**src/rtl/fifo_arb_pkg.sv**
```systemverilog
// Shared constants and state type for the fifo write-side arbiter.
// Also used by the matching read-side arbiter.
package fifo_arb_pkg;

   localparam logic ST_IDLE  = 1'b0;
   localparam logic ST_GRANT = 1'b1;

   localparam int NREQ_DEF  = 4;
   localparam int DW_DEF    = 8;
   localparam int BURST_DEF = 4;

   typedef enum logic {
      S_IDLE  = ST_IDLE,
      S_GRANT = ST_GRANT
   } arb_state_t;

endpackage

```
**src/rtl/rr_pick.sv**
```systemverilog
// Round-robin picker: first asserted request at or above i_ptr, with wrap.
// Purely combinational.
module rr_pick #(
   parameter int NREQ = 4,
   parameter int PW   = $clog2(NREQ)
) (
   input  logic [NREQ-1:0] i_req,
   input  logic [PW-1:0]   i_ptr,
   output logic [NREQ-1:0] o_pick,
   output logic            o_valid
);

   logic [2*NREQ-1:0] w_dbl;
   logic [2*NREQ-1:0] w_back;
   logic [NREQ-1:0]   w_rot;
   logic [NREQ-1:0]   w_first;

   // Rotate so i_ptr lands on bit 0, isolate lowest set bit, rotate back.
   assign w_dbl   = {i_req, i_req} >> i_ptr;
   assign w_rot   = w_dbl[NREQ-1:0];
   assign w_first = w_rot & (~w_rot + NREQ'(1));
   assign w_back  = {w_first, w_first} << i_ptr;

   assign o_pick  = w_back[2*NREQ-1:NREQ];
   assign o_valid = |i_req;

endmodule

```
**src/rtl/fifo_wr_arbiter.sv**
```systemverilog
// Round-robin arbiter sharing one fifo write port among NREQ producers.
// Each grant lasts until packet end, BURST words, or the owner drops req.
module fifo_wr_arbiter
   import fifo_arb_pkg::*;
#(
   parameter int NREQ  = NREQ_DEF,
   parameter int DW    = DW_DEF,
   parameter int BURST = BURST_DEF
) (
   input  logic               i_clk,
   input  logic               i_rst,
   input  logic [NREQ-1:0]    i_req,
   input  logic [NREQ*DW-1:0] i_req_data,
   input  logic [NREQ-1:0]    i_req_last,
   input  logic               i_fifo_full,
   output logic               o_fifo_we,
   output logic [DW-1:0]      o_fifo_din,
   output logic [NREQ-1:0]    o_grant,
   output logic [NREQ-1:0]    o_ack,
   output logic               o_busy
);

   localparam int PW = $clog2(NREQ);
   localparam int BW = $clog2(BURST + 1);

   arb_state_t        r_state;
   logic [NREQ-1:0]   r_grant;
   logic [PW-1:0]     r_rr_ptr;
   logic [BW-1:0]     r_beat_cnt;

   logic [NREQ-1:0]   w_pick;
   logic              w_valid;
   logic              w_in_grant;
   logic              w_req_g;
   logic              w_last_g;
   logic              w_beat;
   logic              w_cap;
   logic              w_release;
   logic [PW-1:0]     w_gidx;
   logic [PW-1:0]     w_next_ptr;
   logic [DW-1:0]     w_din;

   rr_pick #(
      .NREQ (NREQ),
      .PW   (PW)
   ) u_pick (
      .i_req   (i_req),
      .i_ptr   (r_rr_ptr),
      .o_pick  (w_pick),
      .o_valid (w_valid)
   );

   // r_grant is all-zero in IDLE, so the mux below yields 0 there.
   always_comb begin
      w_gidx = '0;
      w_din  = '0;
      for (int i = 0; i < NREQ; i++) begin
         if (r_grant[i]) begin
            w_gidx = PW'(i);
            w_din  = w_din | i_req_data[i*DW +: DW];
         end
      end
   end

   assign w_in_grant = (r_state == S_GRANT);
   assign w_req_g    = |(i_req & r_grant);
   assign w_last_g   = |(i_req_last & r_grant);
   assign w_beat     = w_in_grant & w_req_g & ~i_fifo_full;
   assign w_cap      = (r_beat_cnt == BW'(BURST - 1));
   assign w_release  = w_in_grant &
                       (~w_req_g | (w_beat & (w_last_g | w_cap)));
   assign w_next_ptr = (w_gidx == PW'(NREQ - 1)) ?
                       '0 : w_gidx + PW'(1);

   always_ff @(posedge i_clk) begin
      if (i_rst) begin
         r_state    <= S_IDLE;
         r_grant    <= '0;
         r_rr_ptr   <= '0;
         r_beat_cnt <= '0;
      end else begin
         unique case (r_state)
            S_IDLE: begin
               if (w_valid) begin
                  r_grant    <= w_pick;
                  r_beat_cnt <= '0;
                  r_state    <= S_GRANT;
               end
            end
            S_GRANT: begin
               if (w_beat) begin
                  r_beat_cnt <= r_beat_cnt + BW'(1);
               end
               if (w_release) begin
                  r_state  <= S_IDLE;
                  r_grant  <= '0;
                  r_rr_ptr <= w_next_ptr;
               end
            end
         endcase
      end
   end

   assign o_fifo_we  = w_beat;
   assign o_fifo_din = w_din;
   assign o_grant    = r_grant;
   assign o_ack      = r_grant & {NREQ{w_beat}};
   assign o_busy     = w_in_grant;

endmodule
```
**config.mk**
```make
export PLATFORM = asap7
export DESIGN_NAME = fifo_wr_arbiter
export DESIGN_NICKNAME = d
export VERILOG_FILES = /design/src/rtl/fifo_arb_pkg.sv /design/src/rtl/rr_pick.sv /design/src/rtl/fifo_wr_arbiter.sv
export SDC_FILE = /design/constraint.sdc
export NUM_CORES = 1
export LEC_CHECK = 0
export BUFFER_PORTS_ARGS = -buffer_cell BUFx4_ASAP7_75t_R
export CAP_MARGIN = 25
export CORE_MARGIN = 1
export CORE_UTILIZATION = 30
export CORNER = TC
export DETAILED_ROUTE_END_ITERATION = 8
export HOLD_SLACK_MARGIN = 10.0
export PLACE_DENSITY = 0.64
export SLEW_MARGIN = 20
export SYNTH_ARGS = -nofsm -noshare
export SYNTH_HDL_FRONTEND = slang
export SYNTH_SLANG_ARGS = --single-unit
```
**constraint.sdc**
```tcl
# times in ps, capacitances in fF
create_clock -name i_clk -period 570 [get_ports i_clk]
set_input_delay 114 -clock i_clk [delete_from_list [all_inputs] [get_ports i_clk]]
set_output_delay 114 -clock i_clk [all_outputs]
set_load 0.5 [all_outputs]
```
Word level (Yosys, flattened, before mapping)
Cells that the tools add are included.
Widths: inputs -> output; s select.
Word-level totals
  memories kept: 0
  bits in writable memories: 0
  latch bits: 0
  output and inout bits: 18
  bits of input ports: 43
  flip-flop bits (word level): 10
  word-level logic and storage cells: 54
  bits in read-only memories: 0
Cells by class
  mux-type cells: 17
  eq/ne operators: 5
  divide/modulo/power cells: 0
  add/subtract/negate cells: 3
  reduce and logical (&&, ||, !) cells: 6
  $mul: 0
  order comparisons: 0
  shifts and indexed selects: 2
  bitwise gates (word level): 17
Operator list (count)
  $mux 8: 4
  $or 8x8->8: 3
  $and 4x4->4: 4
  $reduce_or 4->1: 3
  $mux 4: 2
  $pmux 4 s2: 1
  $shl 8x2->8: 1
  $shr 8x2->4: 1
  $mux 2: 3
  $mux 3: 2
  $ne 2x1->1 const B: 3
  $pmux 3 s2: 1
  $reduce_and 2->1: 3
  $add 4x1->4 const B: 1
  $and 1x1->1: 4
  $not 4->4: 1
  $add 3x1->3 const B: 1
  $eq 3x2->1 const B: 1
  $mux 1: 3
  $not 1->1: 3
  $add 2x1->2 const B: 1
  $eq 2x2->1 const B: 1
  $or 1x1->1: 2
  $pmux 1 s2: 1

Logic depth before layout (Yosys ltp)
Gate-level depths: netlist (run 1).
  word-level depth: 9
  depth in mapped cells: 6
  depth with buffers taken out: 6

Hierarchy
Synthesis (run 1) repeated with hierarchy kept, for this count alone.
Second synthesis, totals
  cells, all modules: 113
  area total of the unflattened synthesis: 13.399 um2
Modules (own cells, without submodules)
  fifo_wr_arbiter: cells an instance 93, area an instance 11.372 um2, instances 1, seq. area each 2.916 um2
  rr_pick: cells an instance 20, area an instance 2.027 um2, instances 1, seq. area each 0.000 um2

Worst setup path after synthesis (run 1)
Ideal clock, no wire load.
  kind: in2out
  from: in i_req[0]
  to: out o_ack[0]
  arrival time: 201.8 ps
  buffers on the path: 0
  slack: 254.2 ps
  stages on the path: 4
  required time: 456.0 ps
  cells stage by stage: AO22x2 -> OAI21x1 -> INVx3 -> AND2x2
On the way
  cells in the longest elaborated chain, start to end: 5
Ends and longest elaborated chain
  start: declaration: line fifo_wr_arbiter.sv:12  | input logic [NREQ-1:0] i_req,
  $and 4x4->4: line fifo_wr_arbiter.sv:66  | assign w_req_g = |(i_req & r_grant);
  $reduce_or 4->1: line fifo_wr_arbiter.sv:66
  $and 1x1->1 (2 in series): line fifo_wr_arbiter.sv:68  | assign w_beat = w_in_grant & w_req_g & ~i_fifo_full;
  via o_fifo_we: line fifo_wr_arbiter.sv:16  | output logic o_fifo_we,
  $and 4x4->4: line fifo_wr_arbiter.sv:107  | assign o_ack = r_grant & {NREQ{w_beat}};
  end: declaration: line fifo_wr_arbiter.sv:19  | output logic [NREQ-1:0] o_ack,
The timed path passes the listed nets, and every way through them passes these cells.

Final worst setup path (run 1)
  from: reg r_grant[0] (netlist: o_grant[0])
  to: out o_ack[0]
On the way
  cells in the longest elaborated chain, start to end: 5
Ends and longest elaborated chain
  start: declaration: line fifo_wr_arbiter.sv:27  | logic [NREQ-1:0] r_grant;
  start signal: assignment: line fifo_wr_arbiter.sv:85  | r_grant <= w_pick;
  $and 4x4->4: line fifo_wr_arbiter.sv:66
  $reduce_or 4->1: line fifo_wr_arbiter.sv:66
  $and 1x1->1 (2 in series): line fifo_wr_arbiter.sv:68
  $and 4x4->4 *: line fifo_wr_arbiter.sv:107
Every way passes the cells marked *; elsewhere a longest branch is shown, timed or not.

==> metrics.cfg, run 1 <==
[critical_path]
worst-endpoint-required_ps=456
regToRegSetupSlack_ps=319
end_kind=output pin
r2r_end=r_beat_cnt[1]$_SDFFE_PP0P_
cp_max_fo=12
critPathLaunch=o_grant[0]$_SDFFE_PP0P_
crit_path_start_kind=register
r2r_cells=6
r2r_start=o_grant[2]$_SDFFE_PP0P_
cp.arrival_ps=269
path_class=reg -> out

[synthesis]
synth-seq-cells=10
ys_warn_count=1
syn_nets=154
synth_area_per_cell_sq_um=0.114
synthDistinctLibCells=27
ys.flop_type=DFFHQNx1
syn-cell-area_sq_um=12.7
async_flop_share_pct=0
synth-seq-area-share_pct=23.0
syn_inst=111

[grt]
grt_max_degree=15
grt_pass1_vias=1223
track_usage_pct=6.62
grt_pass1_wl_um=593
grt_overflow_total=0

[power_and_ir_drop]
fin_total_pwr_mw=0.0680
power.density_mw_per_mm2=3400
irDropWorstVdd_uv=940
p_leak_nw=19.5

[timing]
fin_crit_sh_pct=67.1
rsz0062_at_grt=false
fmax_ghz=2.61
final-setup-viol-count=0
fin_crit_ps=383
final.setup_skew_ps=2.36
finalMaxSlewViolations=0
fin_tns_setup_ps=0
slew-limit-headroom_pct=75.7
hold_viol=0
tightestPinTransition_ps=77.8

[route]
wl_per_cell_um=1.86
drc=0
vias=1327
wl_m2_um=159
wl_m4_um=67
drt_wl_total_um=400
wl_m3_um=168
dr.pass1.iters=4
vias_per_cell=6.17
drt_iter0_markers=29
antenna_left=0

[clocking]
clkTransAtPathRegs_ps=20
cts_tree=built
numCtsBuffers=3
cts_resized=0
cts_setup_buffers=0
cts_root_buffer=BUFx2
clockBufferDepth=2
clock_sinks=10
htree_levels=1
clk_latency_ps=40
hold_buffers=0

[die]
die_height_um=8.49
dieArea_sq_um=72.1
pin_count=61
fp.dieW_um=8.49
row_count=23
initial_core_util_pct=31.7
core_sq_um=39.9

[place]
dp_hpwl_um=333
numPortBuffers=60
gp_congestion=0.551
dpl_cell_area_sq_um=19.7

[min_path]
holdPathStages=2
min_from=r_beat_cnt[1]$_SDFFE_PP0P_
min_to=r_beat_cnt[1]$_SDFFE_PP0P_
worstHoldPathType=reg -> reg

[job]
maxCapViolations=0

[layout]
area_delta_synth_final_pct=58.2
layout-drive-gt1-share_pct=52.7
design_area_sq_um=20.0
final_cell_mix=60 x BUFx4, 14 x INVx1, 11 x AO21x1
final_common_cell=BUFx4
antenna_cells=0
layout.nets=213

[status]
outcome=finished, final reports clean

area by class of cell:
type | instances | area, sq um
multi-input cells | 77 | 8.44
flip-flops and latches | 10 | 2.92
well taps | 46 | 1.34
fillers | 241 | 19.9
inverters | 18 | 0.860
clock buffers | 4 | 0.335
repair buffers | 60 | 6.12
worst max path at each step:
stage	depth (start not counted)	end
final	6	o_ack[0]
after global routing	6	o_ack[0]
after CTS	6	o_ack[0]
after detailed placement	6	o_ack[0]
after global placement	6	o_ack[0]
after floorplan	4	o_ack[0]
through the flow:
step	utilization, %	hold slack, ps	setup WS, ps	std cells
finish	50.2	74.6	187	215
global route	50.2	77.5	176	215
CTS	50.2	74.1	188	215
detailed placement	49.3	74.3	190	211
global placement	49.3	72.1	193	211
floorplan	-	68.2	254	111
registers in the layout (all words and copies together) (netlist names):
register,count
o_grant,4
r_rr_ptr,2
o_busy,1
r_beat_cnt,3
where the power goes:
| group | internal, mW | switching [mW] | leakage [nW] |
|---|---|---|---|
| sequential | 0.0225 | 0.00177 | 2.22 |
| combinational | 0.0177 | 0.00984 | 16.9 |
| clock | 0.00858 | 0.00754 | 0.341 |
cells by family (layout without fill, tap and decap cells):
kind of cell,Yosys count,after routing,share of synthesized area (%)
AO/OA/AOI/OAI,44,44,42.5
buffers and inverters,24,82,10.3
flip-flops,10,10,23.0
AND/OR/NAND/NOR,33,33,24.2
cells in the mapped netlist, drive strengths merged (3+ instances only):
library cell | n | share of area (%)
INV | 18 | 6.8
AO21 | 11 | 7.6
AO22 | 11 | 12
DFFHQN | 10 | 23
AND2 | 9 | 6.2
AO221 | 8 | 9.2
AND3 | 6 | 4.1
BUF | 6 | 3.5
OA21 | 4 | 3.2
NAND2 | 3 | 2.1
NOR2 | 3 | 2.1
OR2 | 3 | 2.1
OR4 | 3 | 2.4
routing by layer:
metal  share of wire, %  up-vias  track usage [%]
M7                    0        -                0
M6                    0        0                0
M5                 0.75        0             1.13
M4                   17        9             2.68
M3                   42      108             13.0
M2                   40      681             15.3
M1                    -      529                -
worst max-delay path, stage by stage (launching register included):
cell and delay, ps:
DFFHQNx1 56, INVx1 36, AO22x2 43, OAI21x1 25, INVx3 18, AND2x2 24, BUFx4 25
(Power assumes the default switching activity.)
==> run 2, diff against run 1 <==
--- a/config.mk
+++ b/config.mk
@@ -5,6 +5,7 @@
 export SDC_FILE = /design/constraint.sdc
 export NUM_CORES = 1
 export LEC_CHECK = 0
+export ABC_AREA = 1
 export BUFFER_PORTS_ARGS = -buffer_cell BUFx4_ASAP7_75t_R
 export CAP_MARGIN = 25
 export CORE_MARGIN = 1
@@ -12,7 +13,7 @@
 export CORNER = TC
 export DETAILED_ROUTE_END_ITERATION = 8
 export HOLD_SLACK_MARGIN = 10.0
-export PLACE_DENSITY = 0.64
+export PLACE_DENSITY = 0.63
 export SLEW_MARGIN = 20
 export SYNTH_ARGS = -nofsm -noshare
 export SYNTH_HDL_FRONTEND = slang
==> constraint.sdc (replaced) <==
# times in ps, capacitances in fF
create_clock -name i_clk -period 340 [get_ports i_clk]
set_input_delay 68 -clock i_clk [delete_from_list [all_inputs] [get_ports i_clk]]
set_output_delay 68 -clock i_clk [all_outputs]
set_load 0.5 [all_outputs]
==> run 2 against run 1 <==
Count of clock-buffer cells in the layout decreased by 1. Cell count increased by 19%. Non-clock buffer count increased by 4. Die area increased by 27%. Wire length increased by 2.5%. Via count increased by 15%. Largest cell class unchanged. Highest routed layer unchanged.
==> metrics.cfg, run 2 <==
[synthesis]
synthTopCellsByCount=18 x AOI21x1, 14 x NAND2x1, 14 x OAI21x1
synthTopCellsByArea=DFFHQNx1 17%, AOI21x1 12%, OAI21x1 9.5%
ys.flop_type=DFFHQNx1
synth_largest_area_cell=DFFHQNx1
syn-cell-area_sq_um=17.2  ; +36%
synthSimpleGateAreaFrac_pct=27.7  ; +3.5 points
synth-seq-area-share_pct=17.0  ; -6.1 points
yosysTopAreaCellShare_pct=17.0  ; -6.1 points
ys_warn_count=1  ; unchanged
syn_inst=144  ; +30%
synthDistinctLibCells=28  ; +3.7%
syn_nets=187  ; +21%
async_flop_share_pct=0  ; unchanged
synth-seq-cells=10  ; unchanged
synth.most_common_cell=AOI21x1
synthAdderAreaFrac_pct=0  ; unchanged
synth_comb_area_leader=compound AO/OA/AOI/OAI gates
synth_compound_area_share_pct=41.6  ; -0.87 points
synthXorXnorAreaFrac_pct=0  ; unchanged
synth_area_per_cell_sq_um=0.119  ; +4.7%

[clocking]
htree_levels=1  ; unchanged
cts_setup_buffers=0  ; unchanged
cts_resized=0  ; unchanged
numCtsBuffers=3  ; unchanged
clock_sinks=10  ; unchanged
cts_root_buffer=BUFx2
clkTransAtPathRegs_ps=18  ; -3 ps
clk_latency_ps=39  ; about the same
clockBufferDepth=2  ; unchanged
hold_buffers=0  ; unchanged
cts_tree=built

[die]
fp.dieW_um=9.57  ; +13%
dieArea_sq_um=91.6  ; +27%
pin_count=61  ; unchanged
core_sq_um=54.7  ; +37%
row_count=27  ; +17%
die_height_um=9.57  ; +13%
initial_core_util_pct=31.4  ; -0.30 points

[job]
maxCapViolations=0  ; unchanged

[route]
topRoutingLayerUsed=M5
drc=0  ; unchanged
drt_iter0_markers=24  ; -17%
wl_m2_um=149  ; -6.3%
drt_wl_total_um=410  ; +2.5%
wl_m3_um=171  ; +1.8%
wl_m4_um=38  ; -43%
vias_per_cell=5.95  ; -3.5%
wl_per_cell_um=1.60  ; -14%
vias=1524  ; +15%
dr.pass1.iters=3  ; -1
antenna_left=0  ; unchanged

[power_and_ir_drop]
swShare_pct=43.7  ; +15 points
irDropWorstVdd_uv=1840  ; +96%
fin_total_pwr_mw=0.242  ; +260%
seq_power_share_pct=21.1  ; -15 points
p_clk_share_pct=8.2  ; -16 points
switchingPower_mw=0.105  ; +450%
p_leak_nw=21.5  ; +11%
intPower_mw=0.136  ; +180%
p_comb_share_pct=70.7  ; +30 points
power.density_mw_per_mm2=9950  ; +190%

[layout]
area_delta_synth_final_pct=41.2
largest_reg_flops=4  ; unchanged
seq_area_sq_um=2.92  ; unchanged
fill_cells=314  ; +30%
layout-drive-gt1-share_pct=46.0  ; -6.6 points
final_common_cell=BUFx4
multi_input_area_sq_um=12.0  ; +42%
layout.nets=247  ; +16%
final_util_pct=44.4  ; -5.8 points
final_cell_mix=60 x BUFx4, 18 x AOI21x1, 14 x NAND2x1, 14 x OAI21x1
design_area_sq_um=24.3  ; +21%
antenna_cells=0  ; unchanged

[timing]
rsz0062_at_grt=false
fin_crit_ps=326
fin_tns_setup_ps=0  ; unchanged
fin_ws_ps=13.5  ; -174 ps
slew-limit-headroom_pct=70.9  ; -4.8 points
final-setup-viol-count=0  ; unchanged
fin_crit_sh_pct=96.0
finalMaxSlewViolations=0  ; unchanged
tightestPinTransition_ps=93.3  ; +15.5 ps
final.setup_skew_ps=2.16  ; -0.201 ps
hold_viol=0  ; unchanged
fmax_ghz=3.06

[place]
dp_slack_ps=48.1  ; -142 ps
dpl_cell_area_sq_um=24.0  ; +22%
dp_hpwl_um=343  ; +3.1%
numPortBuffers=60  ; unchanged
gp_congestion=0.512  ; -7.1%

[critical_path]
cp_max_fo=13  ; +1
path_class=reg -> out
crit_path_start_kind=register
cp.arrival_ps=258  ; -10 ps
worst-endpoint-required_ps=272  ; -184 ps
end_kind=output pin

[grt]
grt_pass1_vias=1501  ; +23%
grt_overflow_total=0  ; unchanged
grt_max_degree=16  ; +1
grt_pass1_wl_um=650  ; +9.6%
track_usage_pct=5.48  ; -1.1 points

[min_path]
worstHoldPathType=in -> reg

[status]
outcome=finished, final reports clean

[run 2: changes by cell type after synthesis, sizes merged, moves of 5 or more]
| cell | previous run | this run |
|---|---|---|
| NAND2 | 3 | 17 |
| OAI21 | 1 | 14 |
| NOR2 | 3 | 9 |
| NAND3 | 1 | 6 |
| AOI21 | 1 | 18 |
[run 2: cell type report]
class	count	share of cell area (%)
timing repair buffer	64	26.7
inverter	19	4.56
multi-input combinational	106	49.4
clock buffer	3	0.901
sequential	10	12.0
tap	54	6.49
[run 2: path summary, 6_finish.rpt]
| path | startpoint | slack [ps] | end | cells past startpoint |
|---|---|---|---|---|
| min | i_rst | 54 | o_grant[3]$_SDFFE_PP0P_ | 2 |
| min reg2reg | r_beat_cnt[1]$_SDFFE_PP0P_ | 68 | r_beat_cnt[1]$_SDFFE_PP0P_ | 2 |
| max | o_grant[2]$_SDFFE_PP0P_ | 14 | o_ack[3] | 6 |
| max reg2reg | o_grant[0]$_SDFFE_PP0P_ | 72 | r_rr_ptr[0]$_SDFFE_PP0P_ | 9 |
[run 2: kinds of logic after synthesis]
| logic type | count (synthesis) |
|---|---|
| AO/OA/AOI/OAI | 60 |
| buffers and inverters | 28 |
| flip-flops | 10 |
| AND/OR/NAND/NOR | 46 |
[run 2: worst max-delay path: stages (launching register included)]
cell and delay, ps:
DFFHQNx1 65, INVx3 25, AOI22x1 24, AO21x1 33, NOR2x2 22, AND2x2 24, BUFx4 25
[run 2: through the flow]
stage | instances | hold WS (ps)
after floorplan | 144 | 65.5
after global placement | 253 | 67.1
after detailed placement | 253 | 67.3
after CTS | 256 | 53.3
after global routing | 256 | 52.8
final | 256 | 53.7
[run 2: power groups by stage]
stage          clock network, mW  logic [mW]  registers (mW)
2_1_floorplan                  0       0.131          0.0502
3_3_place_gp                   0       0.172          0.0521
3_5_place_dp                   0       0.171          0.0522
4_1_cts                   0.0202       0.172          0.0509
5_1_grt                   0.0214       0.180          0.0513
6_report                  0.0198       0.171          0.0510
[run 2: routing by layer]
| metal | track usage, % | vias to the layer above |
|---|---|---|
| M1 | - | 619 |
| M2 | 11.7 | 767 |
| M3 | 9.79 | 90 |
| M4 | 2.48 | 48 |
| M5 | 2.98 | 0 |
| M6 | 0 | 0 |
| M7 | 0 | - |
==> run 3, diff against run 2 <==
--- a/config.mk
+++ b/config.mk
@@ -9,11 +9,11 @@
 export BUFFER_PORTS_ARGS = -buffer_cell BUFx4_ASAP7_75t_R
 export CAP_MARGIN = 25
 export CORE_MARGIN = 1
-export CORE_UTILIZATION = 30
+export CORE_UTILIZATION = 44
 export CORNER = TC
 export DETAILED_ROUTE_END_ITERATION = 8
 export HOLD_SLACK_MARGIN = 10.0
-export PLACE_DENSITY = 0.63
+export PLACE_DENSITY = 0.83
 export SLEW_MARGIN = 20
 export SYNTH_ARGS = -nofsm -noshare
 export SYNTH_HDL_FRONTEND = slang
==> run 3 against run 2 <==
Hold slack got worse by 2.5 ps. Sequential power increased by 1%. Highest routed layer unchanged. Worst setup slack got worse by 3.8 ps. Largest cell class unchanged. Cell count decreased by 3.5%. Critical path type unchanged. Core utilization increased by 21 points. Critical path depth unchanged. Register-to-register slack got worse by 8 ps. Cell area decreased by 0.84%. Clock skew increased by 0.66 ps. Largest power group unchanged. First-iteration DRC count unchanged. Global-route usage increased by 2.5 points. Via count increased by 3.1%.
==> metrics.cfg, run 3 (same netlist as run 2, synthesis figures left out) <==
[layout]
largest_reg_flops=4  ; unchanged
area_delta_synth_final_pct=40.0
antenna_cells=0  ; unchanged
layout-drive-gt1-share_pct=45.8  ; -0.23 points
final_common_cell=BUFx4
final_util_pct=65.3  ; +21 points
final_cell_mix=60 x BUFx4, 18 x AOI21x1, 14 x NAND2x1, 14 x OAI21x1
layout.nets=247  ; unchanged

[timing]
finalMaxSlewViolations=0  ; unchanged
fin_ws_ps=9.73  ; -3.80 ps
hold_viol=0  ; unchanged
rsz0062_at_grt=false
final-setup-viol-count=0  ; unchanged
slew-limit-headroom_pct=70.2  ; -0.65 points
fin_crit_sh_pct=97.1  ; +1.1 points
final.setup_skew_ps=2.82  ; +0.662 ps
fmax_ghz=3.03  ; -1.2%
fin_crit_ps=330  ; +3.80 ps
tightestPinTransition_ps=95.3  ; +2.09 ps
fin_tns_setup_ps=0  ; unchanged

[route]
drc=0  ; unchanged
vias_per_cell=6.36  ; +6.9%
vias=1572  ; +3.1%
wl_per_cell_um=1.71  ; +6.7%
dr.pass1.iters=3  ; unchanged
antenna_left=0  ; unchanged
drt_iter0_markers=24  ; unchanged
drt_wl_total_um=422  ; +2.9%

[min_path]
min_to=o_grant[3]$_SDFFE_PP0P_
worstHoldPathType=in -> reg
min_from=i_rst
holdPathStages=2  ; unchanged

[critical_path]
worst-endpoint-required_ps=272  ; about the same
slowest_stage=DFFHQNx1
path_cells=INVx3 > AOI22x1 > AO21x1 > NOR2x1 > AND2x2 > BUFx4
r2r_start=o_grant[0]$_SDFFE_PP0P_
cpPeakStageDelay_ps=66  ; about the same
r2r_cells=9  ; unchanged
path_class=reg -> out
cp_max_fo=13  ; unchanged
cp.arrival_ps=262  ; +4 ps
end_kind=output pin
r2r_end=r_rr_ptr[0]$_SDFFE_PP0P_
crit_path_start_kind=register
regToRegSetupSlack_ps=64  ; -8 ps

[place]
numPortBuffers=60  ; unchanged
dp_hpwl_um=370  ; +7.8%
dp_slack_ps=49.3  ; +1.24 ps
gp_congestion=0.556  ; +8.7%

[die]
row_count=22  ; -19%
die_height_um=8.25  ; -14%
pin_count=61  ; unchanged
core_sq_um=36.9  ; -33%
dieArea_sq_um=68.1  ; -26%
fp.dieW_um=8.25  ; -14%
initial_core_util_pct=46.6  ; +15 points

[grt]
grt_overflow_total=0  ; unchanged
grt_pass1_vias=1565  ; +4.3%
track_usage_pct=7.96  ; +2.5 points
grt_max_degree=16  ; unchanged
grt_pass1_wl_um=689  ; +6.0%

[clocking]
hold_buffers=0  ; unchanged
cts_setup_buffers=0  ; unchanged
cts_root_buffer=BUFx2
clk_latency_ps=40  ; about the same
clock_sinks=10  ; unchanged
clockBufferDepth=2  ; unchanged
htree_levels=1  ; unchanged
clkTransAtPathRegs_ps=21  ; +3 ps
cts_tree=built
numCtsBuffers=3  ; unchanged

[status]
outcome=finished, final reports clean

[power_and_ir_drop]
p_clk_share_pct=10.7  ; +2.5 points
seq_power_share_pct=20.7  ; -0.4 points
irDropWorstVdd_uv=2610  ; +42%
swShare_pct=43.2  ; -0.43 points
p_comb_share_pct=68.6  ; -2.1 points
intPower_mw=0.141  ; +3.9%
power.density_mw_per_mm2=10300  ; +4.0%
p_leak_nw=21.7  ; +0.71%
switchingPower_mw=0.108  ; +2.1%

[job]
maxCapViolations=0  ; unchanged

## run 3: cell count changes in the layout (fill, tap and decap cells not counted)
| cell | delta |
|---|---|
| INVx3 | +2 |
| NOR2x2 | -1 |
| INVx2 | -2 |
| NOR2x1 | +1 |
| BUFx4f | +1 |
## run 3: area by class of cell
| type | count | area [sq um] |
|---|---|---|
| fillers | 208 | 12.8 |
| multi-input cells | 106 | 11.9 |
| repair buffers | 64 | 6.47 |
| flip-flops and latches | 10 | 2.92 |
| well taps | 44 | 1.28 |
| inverters | 19 | 1.14 |
| clock buffers | 4 | 0.335 |
## run 3: metrics by stage
stage | hold WS (ps) | cells | instance area (sq um) | power, mW
final | 51.1 | 247 | 24.1 | 0.249
after global routing | 49.6 | 247 | 24.1 | 0.259
after CTS | 50.2 | 247 | 24.0 | 0.250
after detailed placement | 69.6 | 243 | 23.7 | 0.224
after global placement | 67.5 | 243 | 23.7 | 0.221
after floorplan | 65.5 | 144 | 17.2 | 0.181
## run 3: per-layer routing
metal / routed length, um / global-route usage [%] / part of all wire, % / vias up
M1: - / - / - / 620
M2: 129 / 14.5 / 31 / 801
M3: 210 / 16.9 / 50 / 100
M4: 32 / 3.13 / 7.6 / 51
M5: 49 / 4.25 / 12 / 0
M6: 0 / 0 / 0 / 0
M7: 0 / 0 / 0 / -
## run 3: power by group through the flow
| stage | clock network, mW | registers [mW] | logic [mW] |
|---|---|---|---|
| after floorplan | 0 | 0.0502 | 0.131 |
| after global placement | 0 | 0.0522 | 0.169 |
| after detailed placement | 0 | 0.0525 | 0.171 |
| after CTS | 0.0271 | 0.0510 | 0.171 |
| after global routing | 0.0280 | 0.0519 | 0.179 |
| final | 0.0266 | 0.0515 | 0.171 |
## run 3: worst max path at each step
stage,start,to,slack [ps],cells after the start
finish,o_grant[2]$_SDFFE_PP0P_,o_ack[2],10,6
global route,o_grant[2]$_SDFFE_PP0P_,o_ack[2],0.1,6
CTS,o_grant[2]$_SDFFE_PP0P_,o_ack[2],6,6
detailed placement,i_req[3],o_ack[2],49,6
global placement,i_req[3],o_ack[2],51,6
floorplan,r_rr_ptr[0]$_SDFFE_PP0P_,o_grant[0]$_SDFFE_PP0P_,94,10
## run 3: critical path: cells and delay by family, from the launching register on
family,cells,cell delay [ps]
flops,1,66
buf+inv,2,50
simple gates,2,55
compound gates,2,50
## run 3: what timing repair did
item,in CTS,in global routing
gates resized for setup,0,3
endpoints found under the setup margin,0,4
endpoints found under the hold margin,0,0
